==> config.mk <==
export PLATFORM = asap7
export DESIGN_NAME = instr_fetch
export DESIGN_NICKNAME = d
export VERILOG_FILES = /design/src/rtl/instr_fetch.sv
export SDC_FILE = /design/constraint.sdc
export NUM_CORES = 1
export LEC_CHECK = 0
export ABC_AREA = 1
export BUFFER_PORTS_ARGS = -buffer_cell BUFx2_ASAP7_75t_R
export CAP_MARGIN = 20
export CORE_MARGIN = 2
export CORE_UTILIZATION = 61
export CORNER = WC
export DETAILED_ROUTE_END_ITERATION = 7
export PLACE_DENSITY = 0.95
export SLEW_MARGIN = 20
export SYNTH_ARGS = -nofsm -noshare
export SYNTH_HDL_FRONTEND = slang
export SYNTH_SLANG_ARGS = --single-unit
==> constraint.sdc <==
# times in ps, capacitances in fF
create_clock -name clock -period 1160 [get_ports clock]
set_input_delay 0 -clock clock [delete_from_list [all_inputs] [get_ports clock]]
set_output_delay 0 -clock clock [all_outputs]
set_load 2 [all_outputs]
==> src/rtl/instr_fetch.sv <==
// rtl/instr_fetch.sv - instruction fetch stage: program counter, imem handshake, instruction register
module instr_fetch #(
  parameter logic [63:0] RESET_PC = 64'h0
) (
  input  logic        clock,
  input  logic        reset,
  output logic        imem_req,
  output logic [63:0] imem_addr,
  input  logic        imem_ack,
  input  logic [31:0] imem_data,
  input  logic        advance,
  input  logic [1:0]  pc_sel,
  input  logic [63:0] branch_offset,
  input  logic [63:0] reg_target,
  output logic [31:0] instruction,
  output logic        instr_valid,
  output logic [63:0] pc,
  output logic [63:0] pc_plus4,
  output logic        fetch_fault
);

  typedef enum logic [1:0] {FETCH, HOLD, FAULT} state_t;

  state_t      state;
  state_t      state_next;
  logic [63:0] next_pc;
  logic [63:0] pc_d;
  logic [31:0] instruction_d;

  assign pc_plus4  = pc + 64'd4;
  assign imem_addr = pc;

  always_comb begin
    next_pc = pc_plus4;
    case (pc_sel)
      2'b01:   next_pc = pc + {branch_offset[61:0], 2'b00};
      2'b10:   next_pc = reg_target;
      default: next_pc = pc_plus4;
    endcase
  end

  always_ff @(posedge clock or posedge reset) begin
    if (reset) begin
      state       <= FETCH;
      pc          <= RESET_PC;
      instruction <= 32'h0;
    end else begin
      state       <= state_next;
      pc          <= pc_d;
      instruction <= instruction_d;
    end
  end

  // Outputs decode only the registered state, so no input reaches them combinationally.
  always_comb begin
    state_next    = state;
    pc_d          = pc;
    instruction_d = instruction;
    imem_req      = 1'b0;
    instr_valid   = 1'b0;
    fetch_fault   = 1'b0;
    case (state)
      FETCH: begin
        imem_req = 1'b1;
        if (imem_ack) begin
          instruction_d = imem_data;
          state_next    = HOLD;
        end
      end
      HOLD: begin
        instr_valid = 1'b1;
        if (advance) begin
          pc_d       = next_pc;
          state_next = (next_pc[1:0] == 2'b00) ? FETCH : FAULT;
        end
      end
      FAULT: begin
        fetch_fault = 1'b1;
      end
      default: begin
        state_next = FETCH;
      end
    endcase
  end

endmodule

==> results.txt, run 1 <==
----------------------------------------------------
[Status]
  Status ... finished clean

[STA]
  Max Transition Viols Final ... 0
  Headroom to the max-slew limit ... 0.2258
  Final TNS setup ... 0 ps
  Worst hold slack ... 3.630 ps
  Hold violation total from the final report ... 0
  RSZ-0062 raised after global routing ... false
  Slew at the pin with the worst max-slew slack ... 247.7 ps
  Share of the clock period used by the worst path ... 0.6250
  Setup-violating endpoint count in the final report ... 0
  Fmax ... 1379 MHz
  Clock skew after layout ... 11.79 ps
  Final critical delay including setup and external delays ... 725.1 ps

[Layout]
  N_diodes ... 0
  Fraction of layout cells with a size suffix above 1 ... 0.3925
  Highest-count cells in the layout ignoring fill and taps ... BUFx2_ASAP7_75t_R (756), INVx1_ASAP7_75t_R (290), NOR2x1_ASAP7_75t_R (290), AOI21x1_ASAP7_75t_R (260), NAND2x1_ASAP7_75t_R (211)
  Non-Filler Instances ... 2816
  Filler cells ... 1362
  Final cell utilization of the core ... 0.7877
  Layout Cell Area excl Fill ... 270.2 um2
  Area delta synth->final ... 25.58%
  Nets ... 2842
  Most common cell after layout, fill and taps aside ... BUFx2_ASAP7_75t_R

[Placement]
  Dpl cells ... 2438
  Count of buffers inserted at the top-level ports ... 390
  HPWL after detailed placement ... 5377 um
  Area of placed instances ... 241.6 um2
  Placer congestion estimate ... 0.6414

[Yosys]
  Area contributors post-synth ... DFFASRHQNx1_ASAP7_75t_R (17%), AOI21x1_ASAP7_75t_R (14%), NOR2x1_ASAP7_75t_R (12%)
  Flip-flop cell with the highest count after synthesis ... DFFASRHQNx1_ASAP7_75t_R
  Async S/R FF share, synth ... 1.000
  Dominant combinational cell family by area after synthesis ... compound AO/OA/AOI/OAI gates
  Distinct cell type count after synthesis ... 41
  Dominant cell type by area after synthesis ... DFFASRHQNx1_ASAP7_75t_R
  FF+latch count, synth ... 98
  Top-area cell type share of the netlist area ... 0.1727
  Post-synthesis xor/xnor area fraction ... 0.08951
  Syn Std Cell Area ... 215.2 um2
  Arithmetic-cell share of the synthesized area counting full adders, half adders and majority gates ... 0.0009486
  Post-Synthesis Cells ... 1942
  Fraction of the mapped netlist area in simple logic gates ... 0.2911
  Proportion of synthesized chip area in sequential cells ... 0.1727
  Number of warnings printed during yosys synthesis ... 1
  Fraction of the mapped netlist area in compound gates ... 0.3270
  Syn_area_per_cell ... 0.1108 um2

[Die]
  Starting density of the core ... 0.6273
  Core region area ... 343.0 um2
  Die height ... 22.78 um
  Total number of placement rows ... 68
  Chip width ... 22.78 um
  Boundary pin count ... 393
  Die Area ... 519.0 um2

[Clock tree]
  Library cell used as clock root buffer ... BUFx4_ASAP7_75t_R
  TritonCTS buffer count ... 9
  Source-to-sink clock delay at the later pin of the worst-skew pair ... 109 ps
  Clock-pin slew of the registers on the worst-case setup and hold paths ... 59 ps
  CTS H-Tree Depth ... 3
  CTS tree ... done
  Clk buf depth ... 2
  Number of clock sinks ... 98

[Critical path]
  Critical path startpoint ... imem_addr[11]
  Data arrival time of the critical path ... 725 ps
  Critical path class ... reg2out
  Endpoint type of the worst setup path ... output port
  Nature of the critical path startpoint ... flop
  Startpoint of the lowest-slack register-to-register path ... imem_addr[2]
  Maximum fanout along the worst path ... 8
  Required arrival time at the worst endpoint ... 1160 ps

[Route]
  DRC violations left ... 0
  Detailed router's first-iteration violation count ... 374
  Avg WL per Cell ... 2.574 um
  Number of search-and-repair iterations in the first detailed-routing pass ... 5
  Routed wire length on M4 ... 1314 um
  Mean number of vias per cell ... 7.451
  Aggregate routed wire length ... 7248 um
  Length of routed wiring on M2 ... 2078 um
  Number of nets with antenna violations after routing ... 0
  M3 Wirelength ... 3486 um
  Vias ... 20980

[Global route]
  Wire length of the first global-routing pass ... 10740 um
  Overall track demand over capacity in global routing ... 0.1636
  Overflow left after global routing ... 0
  Via count of the first global-routing pass ... 19280
  Maximum number of pins on one net before global-route repair ... 66

[Flow run]
  Max-cap violation count ... 0

[Power]
  Maximum VDD drop ... 1485 uV
  Total leakage power ... 2634 nW
  Total power divided by cell area ... 4530 nW/um2

[Min path]
  Origin of the worst min-delay path ... reg_target[28]
  Min-Delay Path Class ... in2reg

----------------------------------------------------
==> Yosys cell counts, drive strengths merged (2+ instances only) <==
cell type  count
INV          317
NOR2         303
AOI21        260
NAND2        223
OAI21        163
BUF          137
DFFASRHQN     98
AO21          90
XOR2          85
AND2          63
XNOR2         35
AOI221        26
NOR3          21
OA21          21
AOI22         20
AND3          17
OR3           12
NAND3          9
OR2            9
AO221          7
OA22           7
AND4           6
OR4            4
AND5           2
AOI211         2
==> what timing repair did <==
action / CTS / global route
hold buffers: 360 / 2
setup endpoints to repair: 0 / 0
setup buffers: 0 / 0
hold endpoints to repair: 155 / 2
==> per-stage QoR <==
stage	power (mW)	setup slack [ps]
2_1_floorplan	0.9323	549.6
3_3_place_gp	1.077	504.9
3_5_place_dp	1.091	488.5
4_1_cts	1.197	443.9
5_1_grt	1.263	404.0
6_report	1.224	434.9
==> where the power goes <==
group          total [mW]  internal (mW)  switching (mW)
Clock              0.0493         0.0165          0.0327
Sequential          0.197          0.137          0.0597
Combinational       0.978          0.390           0.585
Total                1.22          0.544           0.678
==> state kept, by name, indices dropped and copies added (netlist names) <==
signal	cells
instruction	32
state	2
imem_addr	64
==> cell families (layout without fill, tap and decap cells) <==
kind of cell,after synthesis,count (layout)
other,1,98
AND/OR/NAND/NOR,669,669
AO/OA/AOI/OAI,599,599
adder cells (fa/ha/maj),1,1
flip-flops,98,98
buffers and inverters,454,1095
XOR/XNOR,120,120
==> worst max-delay path, cell delays in order (launching register included) <==
cell                     delay [ps]
DFFASRHQNx1_ASAP7_75t_R         152
NOR2x2_ASAP7_75t_R               39
NAND2x1_ASAP7_75t_R              27
NOR2x2_ASAP7_75t_R               34
NAND2x2_ASAP7_75t_R              22
NOR2x2_ASAP7_75t_R               45
AND3x1_ASAP7_75t_R              126
INVx5_ASAP7_75t_R                39
NOR2x2_ASAP7_75t_R               26
XOR2x2_ASAP7_75t_R               49
BUFx2_ASAP7_75t_R                37
==> area by class of cell <==
cell class	instances	area [um2]	share of cell area
multi-input combinational	1389	152.5	0.5642
timing repair buffer	762	55.75	0.2063
sequential	98	37.15	0.1375
inverter	317	14.41	0.05331
tie	98	4.287	0.01586
tap	136	3.966	0.01468
clock buffer	10	1.094	0.004047
clock inverter	6	1.094	0.004047
==> per-layer routing <==
metal	track usage	part of all wire
M6	0	0
M5	0.04573	0.051
M3	0.3422	0.48
M4	0.06751	0.18
M7	0	0
M2	0.3387	0.29
==> final timing paths <==
kind,slack [ps],cells after the start,endpoint
max,435,10,pc_plus4[51]
max in group asynchronous,977,7,instruction[19]
max reg2reg,436,14,imem_addr[34]
min reg2reg,105,1,imem_addr[26]
min,4,6,imem_addr[28]
min in group asynchronous,15,6,imem_addr[46]
Note: power is estimated with default switching activity, not from simulation.
==> inputs of run 2 (changes only) <==
Settings changed: CORE_UTILIZATION 61 to 57.
Clock period 1160 ps to 735 ps, I/O delays scaled along.
==> run 2 against run 1 <==
Effect of this change: non-clock buffer count up 12; flip-flop and latch count is the same; hold slack lost 3.5 ps; final cell count up 0.64%; core utilization fell by 5.6 points; first-iteration DRC count grew 41%; critical path type unchanged; combinational power rose by 58%; via count grew 1.8%; critical path depth is 2 higher; total power grew 58%.
==> results.txt, run 2 (same netlist as run 1, synthesis figures left out) <==
----------------------------------------------------
[Status]
  Status ... finished clean

[Power]
  Sequential Power Share ... 0.160
  Portion of total power attributed to combinational logic ... 0.802
  Maximum VDD drop ... 2246 uV
  Total Power Consumption ... 1.937 mW
  Total power divided by cell area ... 7141 nW/um2
  Total leakage power ... 2658 nW
  Clock group share of total power ... 0.039
  P_sw ... 1.075 mW
  Internal power contribution ... 0.8590 mW
  Switching share of total power ... 0.5552

[STA]
  Final critical delay including setup and external delays ... 709.1 ps
  RSZ-0062 raised after global routing ... false
  Setup-violating endpoint count in the final report ... 0
  Clock skew after layout ... 9.480 ps
  Headroom to the max-slew limit ... 0.2611
  Hold violation total from the final report ... 0
  Worst hold slack ... 0.1139 ps
  Slew at the pin with the worst max-slew slack ... 236.4 ps
  Final TNS setup ... 0 ps
  Share of the clock period used by the worst path ... 0.9648
  Max Transition Viols Final ... 0
  Fmax ... 1410 MHz

[Critical path]
  Data arrival time of the critical path ... 709 ps
  Critical path class ... reg2out
  Endpoint type of the worst setup path ... output port
  Required arrival time at the worst endpoint ... 735 ps
  Crit-path cells ... BUFx2 -> NOR2x2 -> NAND2x2 -> NOR2x2 -> NAND2x2 -> NOR2x2 -> AND3x1 -> INVx5 -> NOR2x2 -> AOI21x1 -> NOR2x2 -> BUFx2
  Startpoint of the lowest-slack register-to-register path ... imem_addr[3]
  Nature of the critical path startpoint ... flop
  Critical path startpoint ... imem_addr[2]
  Slowest stage cell on the critical path ... AND3x1_ASAP7_75t_R
  Slack of the worst reg-to-reg path ... 35 ps
  Worst R2R Path Depth ... 14
  Largest stage delay on the critical path ... 124 ps
  Worst setup path endpoint ... pc_plus4[52]
  Maximum fanout along the worst path ... 8
  Reg2Reg Capture Point ... imem_addr[42]
  Cell occurring most often along the worst timing path ... NOR2x2_ASAP7_75t_R

[Layout]
  Filler cells ... 1497
  Area delta synth->final ... 26.06%
  Most common cell after layout, fill and taps aside ... BUFx2_ASAP7_75t_R
  Area of the multi-input gates ... 152.5 um2
  Footprint of the flip-flops and latches ... 37.15 um2
  Nets ... 2854
  Number of flip-flops under the largest register name ... 64
  N_diodes ... 0
  Highest-count cells in the layout ignoring fill and taps ... BUFx2_ASAP7_75t_R (765), INVx1_ASAP7_75t_R (290), NOR2x1_ASAP7_75t_R (290), AOI21x1_ASAP7_75t_R (260), NAND2x1_ASAP7_75t_R (211)
  Fraction of layout cells with a size suffix above 1 ... 0.3952

[Route]
  Length of routed wiring on M2 ... 2120 um
  Mean number of vias per cell ... 7.535
  Number of search-and-repair iterations in the first detailed-routing pass ... 4
  Routed wire length on M4 ... 1292 um
  M3 Wirelength ... 3736 um
  Aggregate routed wire length ... 7513 um
  Avg WL per Cell ... 2.651 um
  DRC violations left ... 0
  Number of nets with antenna violations after routing ... 0
  Vias ... 21350
  Detailed router's first-iteration violation count ... 528

[Clock tree]
  Number of clock sinks ... 98
  Clock-pin slew of the registers on the worst-case setup and hold paths ... 53 ps
  Library cell used as clock root buffer ... BUFx4_ASAP7_75t_R
  Clk buf depth ... 2
  CTS tree ... done
  CTS H-Tree Depth ... 3
  Source-to-sink clock delay at the later pin of the worst-skew pair ... 110 ps
  TritonCTS buffer count ... 9

[Die]
  Chip width ... 23.43 um
  Starting density of the core ... 0.5806
  Die height ... 23.43 um
  Die Area ... 548.9 um2
  Boundary pin count ... 393
  Total number of placement rows ... 71
  Core region area ... 370.6 um2

[Min path]
  Min-Delay Path Class ... in2async

[Placement]
  HPWL after detailed placement ... 5537 um
  Placer congestion estimate ... 0.6511
  Count of buffers inserted at the top-level ports ... 390

[Global route]
  Maximum number of pins on one net before global-route repair ... 66
  Via count of the first global-routing pass ... 19550
  Overflow left after global routing ... 0
  Wire length of the first global-routing pass ... 11110 um
  Overall track demand over capacity in global routing ... 0.1578

[Flow run]
  Max-cap violation count ... 0

----------------------------------------------------
==> run 2: cell count changes in the layout (fill, tap and decap cells not counted) <==
cell                      change
BUFx12f_ASAP7_75t_R           +2
BUFx2_ASAP7_75t_R             +9
BUFx3_ASAP7_75t_R             -1
BUFx5_ASAP7_75t_R             +2
BUFx6f_ASAP7_75t_R            -1
BUFx8_ASAP7_75t_R             +1
CKINVDCx5p33_ASAP7_75t_R      -2
INVx3_ASAP7_75t_R             +1
INVx4_ASAP7_75t_R             +2
INVx5_ASAP7_75t_R             -1
==> run 2: power by group through the flow <==
stage | logic [mW] | registers, mW | clock network, mW
4_1_cts | 1.51 | 0.305 | 0.0730
5_1_grt | 1.61 | 0.312 | 0.0779
2_1_floorplan | 1.20 | 0.266 | 0
6_report | 1.55 | 0.309 | 0.0753
3_3_place_gp | 1.39 | 0.305 | 0
3_5_place_dp | 1.42 | 0.309 | 0
==> run 2: what timing repair did <==
action                                 in CTS  in global routing
endpoints found under the hold margin     147                  8
hold buffers                              355                 10
setup endpoints to repair                   0                  1
setup buffers                               0                  3
==> run 2: area by class of cell <==
type / instances / share of cell area
Clock inverter: 6 / 0.002204
Multi-Input combinational cell: 1389 / 0.5621
Tie cell: 98 / 0.01580
Sequential cell: 98 / 0.1370
Timing Repair Buffer: 774 / 0.2105
Clock buffer: 10 / 0.004031
Inverter: 317 / 0.05311
Tap cell: 142 / 0.01527
==> run 2: metal layers <==
metal | vias up | track usage | share of wire
M7 | - | 0 | 0
M1 | 7543 | - | -
M2 | 11060 | 0.3181 | 0.28
M5 | 2 | 0.04469 | 0.048
M6 | 0 | 0 | 0
M4 | 343 | 0.06482 | 0.17
M3 | 2409 | 0.3370 | 0.50
==> run 2: metrics by stage <==
step	instances	worst slack [ps]	area [um2]	utilization
after global routing	2834	4.467	271.2	0.7319
after CTS	2819	39.26	269.8	0.7279
after detailed placement	2448	96.76	242.1	0.6533
after floorplan	2039	124.6	219.4	-
after global placement	2448	115.9	242.1	0.6533
final	2834	25.90	271.2	0.7319
==> run 2: worst max-delay path, delay by kind of cell, from the launching register on <==
family,cells,cell delay (ps)
simple gates,8,331
buf+inv,3,127
flops,1,102
compound gates,1,25
==> run 2: worst min-delay path by stage <==
stage / from / to / cells past startpoint
floorplan: imem_data[26] / instruction[26] / 1
global placement: imem_data[23] / instruction[23] / 2
detailed placement: imem_data[27] / instruction[27] / 2
CTS: reg_target[50] / imem_addr[50] / 6
global route: reg_target[27] / imem_addr[27] / 6
finish: reset / instruction[28] / 6
